**src/rtl/alu_issue_queue.sv**
```systemverilog
`default_nettype none
// ============================================================================
// Module   : alu_issue_queue
// Purpose  : Request FIFO feeding the ALU with single-cycle valid_in pulses and
//            registered operands; opcodes 14/15 are rejected at enqueue.
//            Optional macro ALU_IQ_BYPASS_EN adds an empty-queue bypass path.
// Revision : 1.0 - initial release
// ============================================================================
module alu_issue_queue #(
  parameter int DEPTH = 4,
  parameter int WIDTH = 4
) (
  input  logic                     clk,
  input  logic                     reset,
  input  logic                     req_valid,
  output logic                     req_ready,
  input  logic [WIDTH-1:0]         req_a,
  input  logic [WIDTH-1:0]         req_b,
  input  logic                     req_cin,
  input  logic [3:0]               req_ctl,
  input  logic                     issue_en,
  output logic                     valid_in,
  output logic [WIDTH-1:0]         a,
  output logic [WIDTH-1:0]         b,
  output logic                     cin,
  output logic [3:0]               ctl,
  output logic [$clog2(DEPTH):0]   count,
  output logic                     req_err,
  output logic [7:0]               err_count
);

  localparam int PW = $clog2(DEPTH);
  localparam int CW = PW + 1;
  localparam int EW = 2 * WIDTH + 5;

  localparam logic [CW-1:0] C_FULL          = CW'(DEPTH);
  localparam logic [CW-1:0] C_CNT_ONE       = CW'(1);
  localparam logic [PW-1:0] C_PTR_ONE       = PW'(1);
  localparam logic [3:0]    C_FIRST_ILLEGAL = 4'd14;
  localparam logic [7:0]    C_ERR_MAX       = 8'hFF;

  logic [EW-1:0] mem_q [DEPTH];
  logic [PW-1:0] wr_ptr_q, wr_ptr_d;
  logic [PW-1:0] rd_ptr_q, rd_ptr_d;
  logic [CW-1:0] count_q, count_d;
  logic [EW-1:0] out_q, out_d;
  logic          valid_q, valid_d;
  logic          err_q, err_d;
  logic [7:0]    err_cnt_q, err_cnt_d;

  logic          w_accept;
  logic          w_illegal;
  logic          w_push;
  logic          w_pop;
  logic          w_bypass;
  logic          w_write;
  logic [EW-1:0] w_req_entry;

  assign req_ready   = (count_q != C_FULL);
  assign w_accept    = req_valid && req_ready;
  assign w_illegal   = (req_ctl >= C_FIRST_ILLEGAL);
  assign w_push      = w_accept && !w_illegal;
  assign w_pop       = issue_en && (count_q != '0);
  assign w_req_entry = {req_a, req_b, req_cin, req_ctl};

`ifdef ALU_IQ_BYPASS_EN
  // An empty queue with issue enabled hands the request straight to the output register.
  assign w_bypass = w_push && (count_q == '0) && issue_en;
`else
  assign w_bypass = 1'b0;
`endif

  assign w_write = w_push && !w_bypass;

  always_comb begin
    wr_ptr_d  = wr_ptr_q;
    rd_ptr_d  = rd_ptr_q;
    count_d   = count_q;
    out_d     = out_q;
    valid_d   = 1'b0;
    err_d     = w_accept && w_illegal;
    err_cnt_d = err_cnt_q;

    if (w_write) begin
      wr_ptr_d = wr_ptr_q + C_PTR_ONE;
    end
    if (w_pop) begin
      rd_ptr_d = rd_ptr_q + C_PTR_ONE;
    end

    case ({w_write, w_pop})
      2'b10:   count_d = count_q + C_CNT_ONE;
      2'b01:   count_d = count_q - C_CNT_ONE;
      default: count_d = count_q;
    endcase

    // Pop and bypass are exclusive: bypass needs an empty queue, pop a non-empty one.
    if (w_pop) begin
      out_d   = mem_q[rd_ptr_q];
      valid_d = 1'b1;
    end else if (w_bypass) begin
      out_d   = w_req_entry;
      valid_d = 1'b1;
    end

    if (err_d && (err_cnt_q != C_ERR_MAX)) begin
      err_cnt_d = err_cnt_q + 8'd1;
    end
  end

  always_ff @(posedge clk) begin
    if (!reset) begin
      wr_ptr_q  <= '0;
      rd_ptr_q  <= '0;
      count_q   <= '0;
      out_q     <= '0;
      valid_q   <= 1'b0;
      err_q     <= 1'b0;
      err_cnt_q <= 8'd0;
    end else begin
      wr_ptr_q  <= wr_ptr_d;
      rd_ptr_q  <= rd_ptr_d;
      count_q   <= count_d;
      out_q     <= out_d;
      valid_q   <= valid_d;
      err_q     <= err_d;
      err_cnt_q <= err_cnt_d;
    end
  end

  // Storage needs no reset: occupancy and pointers define which entries are live.
  always_ff @(posedge clk) begin
    if (reset && w_write) begin
      mem_q[wr_ptr_q] <= w_req_entry;
    end
  end

  assign valid_in         = valid_q;
  assign {a, b, cin, ctl} = out_q;
  assign count            = count_q;
  assign req_err          = err_q;
  assign err_count        = err_cnt_q;

endmodule
`default_nettype wire

```
**config.mk**
```make
export PLATFORM = ihp-sg13g2
export DESIGN_NAME = alu_issue_queue
export DESIGN_NICKNAME = d
export VERILOG_FILES = /design/src/rtl/alu_issue_queue.sv
export SDC_FILE = /design/constraint.sdc
export NUM_CORES = 1
export LEC_CHECK = 0
export BUFFER_PORTS_ARGS = -buffer_cell sg13g2_buf_2
export CORE_AREA = 20 20 130 144
export CTS_CLUSTER_SIZE = 5
export DETAILED_ROUTE_END_ITERATION = 10
export DIE_AREA = 0 0 150 164
export PLACE_DENSITY = 0.87
export SLEW_MARGIN = 20
export SYNTH_ARGS = -nofsm -noshare
export SYNTH_HDL_FRONTEND = slang
export SYNTH_SLANG_ARGS = --single-unit
```
**constraint.sdc**
```tcl
create_clock -name clk -period 1.36 [get_ports clk]
set_input_delay 0.408 -clock clk [delete_from_list [all_inputs] [get_ports clk]]
set_output_delay 0.408 -clock clk [all_outputs]
set_load 0.05 [all_outputs]
```
==> metrics.csv <==
stage,metric,value,unit
power,seq_power_share,64.4,%
clock_tree,cts_hold_buf,0,
grt,grt_pass1_vias,2843,
power,power_density,738,nW/µm²
power,sw_frac_of_total,17.4,%
critical_path,crit_chain,nor2_2 > nand2_1 > buf_4,
clock_tree,root_buffer,buf_4,
critical_path,r2r_start,count[0],
synth,ys_seq_area_share,56.6,%
power,ir_worst_vdd,6.88,mV
grt,grt_max_degree,17,
critical_path,path_depth,3,
grt,antenna_found_initial,0,
critical_path,reg2reg_setup_slack,0.10,ns
floorplanning,die_w,150,µm
floorplanning,die-height,164,µm
timing,tns,0,ns
detailed_routing,viasPerCell,5.69,
critical_path,critPathLaunchType,flop,
placement,io_buffers,43,
synth,synth_area,7100,µm²
timing,maxSlewViolCount,0,
power,power_leakage,345,nW
outcome,failed_checks,max-fanout violations,
timing,finalCriticalPeriod,1.28,ns
layout,antenna-diode-count,0,
power,internal_power,5.19,mW
placement,dpl_cell_area,8010,µm²
timing,fin_crit_sh,93.8,%
floorplanning,die_area,24600,µm²
synth,avgSynthCellArea,23.7,µm²
timing,hold_viol_final,0,
timing,rsz0062_at_grt,false,
placement,hpwlAfterDp,9.21,mm
hold_path,hp-class,in2reg,
grt,grt_overflow_total,0,
timing,final-setup-viol-count,0,
grt,grt_pass1_wl,19.2,mm
critical_path,reg2reg_to,mem_q[0][2],
detailed_routing,wl,12.2,mm
layout,syn_to_final_growth,20.2,%
timing,clock_skew,0.00473,ns
synth,synthCells,300,
floorplanning,coreArea,13200,µm²
detailed_routing,ant_nets,0,
placement,finalWeightedCongestion,0.487,
critical_path,worstPathMaxFanout,7,
floorplanning,num_rows,32,
timing,fmax,784,MHz
clock_tree,cts_inserted_buffers,17,
critical_path,critPathRequiredTime,0.95,ns
timing,fanout_violations,1,
layout,design_area,8530,µm²
layout,layout-drive-gt1-share,15.9,%
run,max_cap_viol_count,0,
critical_path,crit_buf_inv,1,
detailed_routing,drc,0,
critical_path,worstPathArrival,0.87,ns
critical_path,critPathSlowestCell,dfrbpq_2,
critical_path,endpoint_kind,output pin,
power,clkPwrFrac,24.9,%
synth,synth_cell_types,32,
critical_path,crit_family,flip-flops,
power,p_comb_share,10.8,%
detailed_routing,num_vias,2716,
clock_tree,htree_levels,4,
timing,worst_pin_slew,0.286,ns
floorplanning,well_tap_count,0,
power,switchingPower,1.10,mW
critical_path,r2r_cells,6,
layout,fillers,635,
floorplanning,start_util,53.6,%
power,fin_total_pwr,6.29,mW
detailed_routing,drtIter0Drc,185,
critical_path,path_class,reg2out,
synth,synth_warnings,1,
detailed_routing,wl_per_cell,25.5,µm
clock_tree,clock_path_buffers,2,
critical_path,slowest_delay,0.22,ns
floorplanning,io_pins,44,
clock_tree,cts.sink_count,82,
clock_tree,clock_latency,0.34,ns
clock_tree,path_clk_slew,0.04,ns
layout,nets,482,
outcome,status,finished with violations,
critical_path,endpoint,req_ready,
timing,maxSlewHeadroom,88.6,%
critical_path,crit_path_start,count[0],
clock_tree,cts_tree,done,
detailed_routing,dr.pass1.iters,4,
synth,ys_ff_latch,82,
grt,grt_usage,7.14,%
[worst reg2reg max path, delay by kind of cell (launching register included)]
kind | cells | stage delay (ns)
and+or+nand+nor | 2 | 0.33
buffers and inverters | 2 | 0.30
DFF | 1 | 0.23
muxes | 1 | 0.16
AOI/OAI and AO/OA | 1 | 0.12
[logic make-up (layout without fill, tap and decap cells)]
family / after synthesis / count (layout) / synth area share (%)
AO/OA/AOI/OAI: 36 / 36 / 5.29
XOR/XNOR: 5 / 5 / 1.02
buffers and inverters: 34 / 130 / 6.18
flip-flops: 82 / 82 / 56.6
multiplexers: 67 / 67 / 20.9
other: 1 / 82 / 0.102
AND/OR/NAND/NOR: 75 / 75 / 9.94
[per-stage QoR]
| stage | cells | hold WS, ns | utilization [%] | worst slack, ns |
|---|---|---|---|---|
| floorplan | 381 | 0.290 | - | 0.187 |
| global placement | 441 | 0.288 | 60.5 | 0.00102 |
| detailed placement | 441 | 0.290 | 60.5 | -0.0600 |
| CTS | 473 | 0.233 | 64.1 | 0.00360 |
| global route | 477 | 0.227 | 64.4 | 0.00515 |
| finish | 477 | 0.252 | 64.4 | 0.0847 |
[flip-flops by register name (all words and copies together) (netlist names)]
register	flops
wr_ptr_q	2
mem_q	52
out_q	13
count	3
rd_ptr_q	2
valid_in	1
err_count	8
req_err	1
[cell type report]
cell class	count	area, µm²	share of cell area, %
Clock buffer	17	392	4.59
Timing Repair Buffer	87	748	8.76
Sequential cell	82	4020	47.1
Multi-Input combinational cell	183	2640	30.9
Clock inverter	14	76.2	0.893
Inverter	12	65.3	0.766
Tie cell	82	595	6.98
[how the worst min path moves through the flow]
stage	start	to	slack (ns)	cells after the start
2_1_floorplan	wr_ptr_q[1]	wr_ptr_q[1]	0.29	2
3_3_place_gp	out_q[1]	out_q[1]	0.29	2
3_5_place_dp	out_q[2]	out_q[2]	0.29	2
4_1_cts	req_ctl[1]	req_err	0.23	2
5_1_grt	req_ctl[1]	req_err	0.23	2
6_report	req_ctl[1]	req_err	0.25	2
[layout by cell type, fill, tap and decap left out]
cell type	Yosys	layout
and4_1	4	4
nor3_1	1	1
a21oi_2	1	1
tiehi	1	82
and3_1	4	4
inv_1	12	26
nand3_1	21	21
buf_1	7	37
and2_1	8	8
mux2_1	50	50
buf_4	5	3
nand2_2	2	2
buf_2	5	47
nor2_1	6	6
mux2_2	4	4
nand2_1	17	17
xor2_1	1	1
a21o_1	6	6
or4_1	2	2
nor2b_1	1	1
o21ai_1	4	4
xnor2_1	4	4
nand2b_1	1	1
a221oi_1	4	4
buf_8	1	17
nor2_2	1	1
or3_1	1	1
dfrbpq_2	0	1
nand4_1	6	6
dfrbpq_1	82	81
a21oi_1	21	21
mux4_1	13	13
[repair_timing]
item | CTS | global route
setup buffers | 1 | 4
endpoints found under the setup margin | 1 | 40
pin swaps | 1 | 3
resized for setup | 0 | 2
[per-layer routing]
| layer | track usage [%] | vias up | routed length (µm) |
|---|---|---|---|
| Metal1 | - | 1422 | - |
| Metal5 | 0 | - | 0 |
| Metal3 | 10.3 | 64 | 4990 |
| Metal2 | 19.3 | 1230 | 6900 |
| Metal4 | 0 | 0 | 281 |
[power by group through the flow]
| stage | Combinational, mW | Clock (mW) | Sequential, mW |
|---|---|---|---|
| 2_1_floorplan | 0.502 | 0 | 4.06 |
| 3_3_place_gp | 0.643 | 0 | 4.06 |
| 3_5_place_dp | 0.662 | 0 | 4.08 |
| 4_1_cts | 0.676 | 1.61 | 4.05 |
| 5_1_grt | 0.734 | 1.70 | 4.08 |
| 6_report | 0.678 | 1.56 | 4.05 |
[synthesized netlist by cell type]
| cell | n | area [µm²] |
|---|---|---|
| buf_1 | 7 | 50.8 |
| inv_1 | 12 | 65.3 |
| mux4_1 | 13 | 495 |
| nand2b_1 | 1 | 9.07 |
| a21oi_2 | 1 | 14.5 |
| nand2_1 | 17 | 123 |
| or4_1 | 2 | 29.0 |
| buf_8 | 1 | 23.6 |
| buf_2 | 5 | 45.4 |
| o21ai_1 | 4 | 36.3 |
| and3_1 | 4 | 50.8 |
| dfrbpq_1 | 82 | 4020 |
| xor2_1 | 1 | 14.5 |
| nand3_1 | 21 | 191 |
| nor3_1 | 1 | 9.07 |
| mux2_1 | 50 | 907 |
| a221oi_1 | 4 | 58.1 |
| mux2_2 | 4 | 79.8 |
| xnor2_1 | 4 | 58.1 |
| and2_1 | 8 | 72.6 |
| nor2b_1 | 1 | 9.07 |
| nand4_1 | 6 | 65.3 |
| nand2_2 | 2 | 21.8 |
| nor2_2 | 1 | 10.9 |
| buf_16 | 4 | 181 |
| a21o_1 | 6 | 76.2 |
| a21oi_1 | 21 | 191 |
| tiehi | 1 | 7.26 |
| and4_1 | 4 | 58.1 |
| buf_4 | 5 | 72.6 |
| or3_1 | 1 | 12.7 |
| nor2_1 | 6 | 43.5 |
Note: power is estimated with default switching activity, not from simulation.
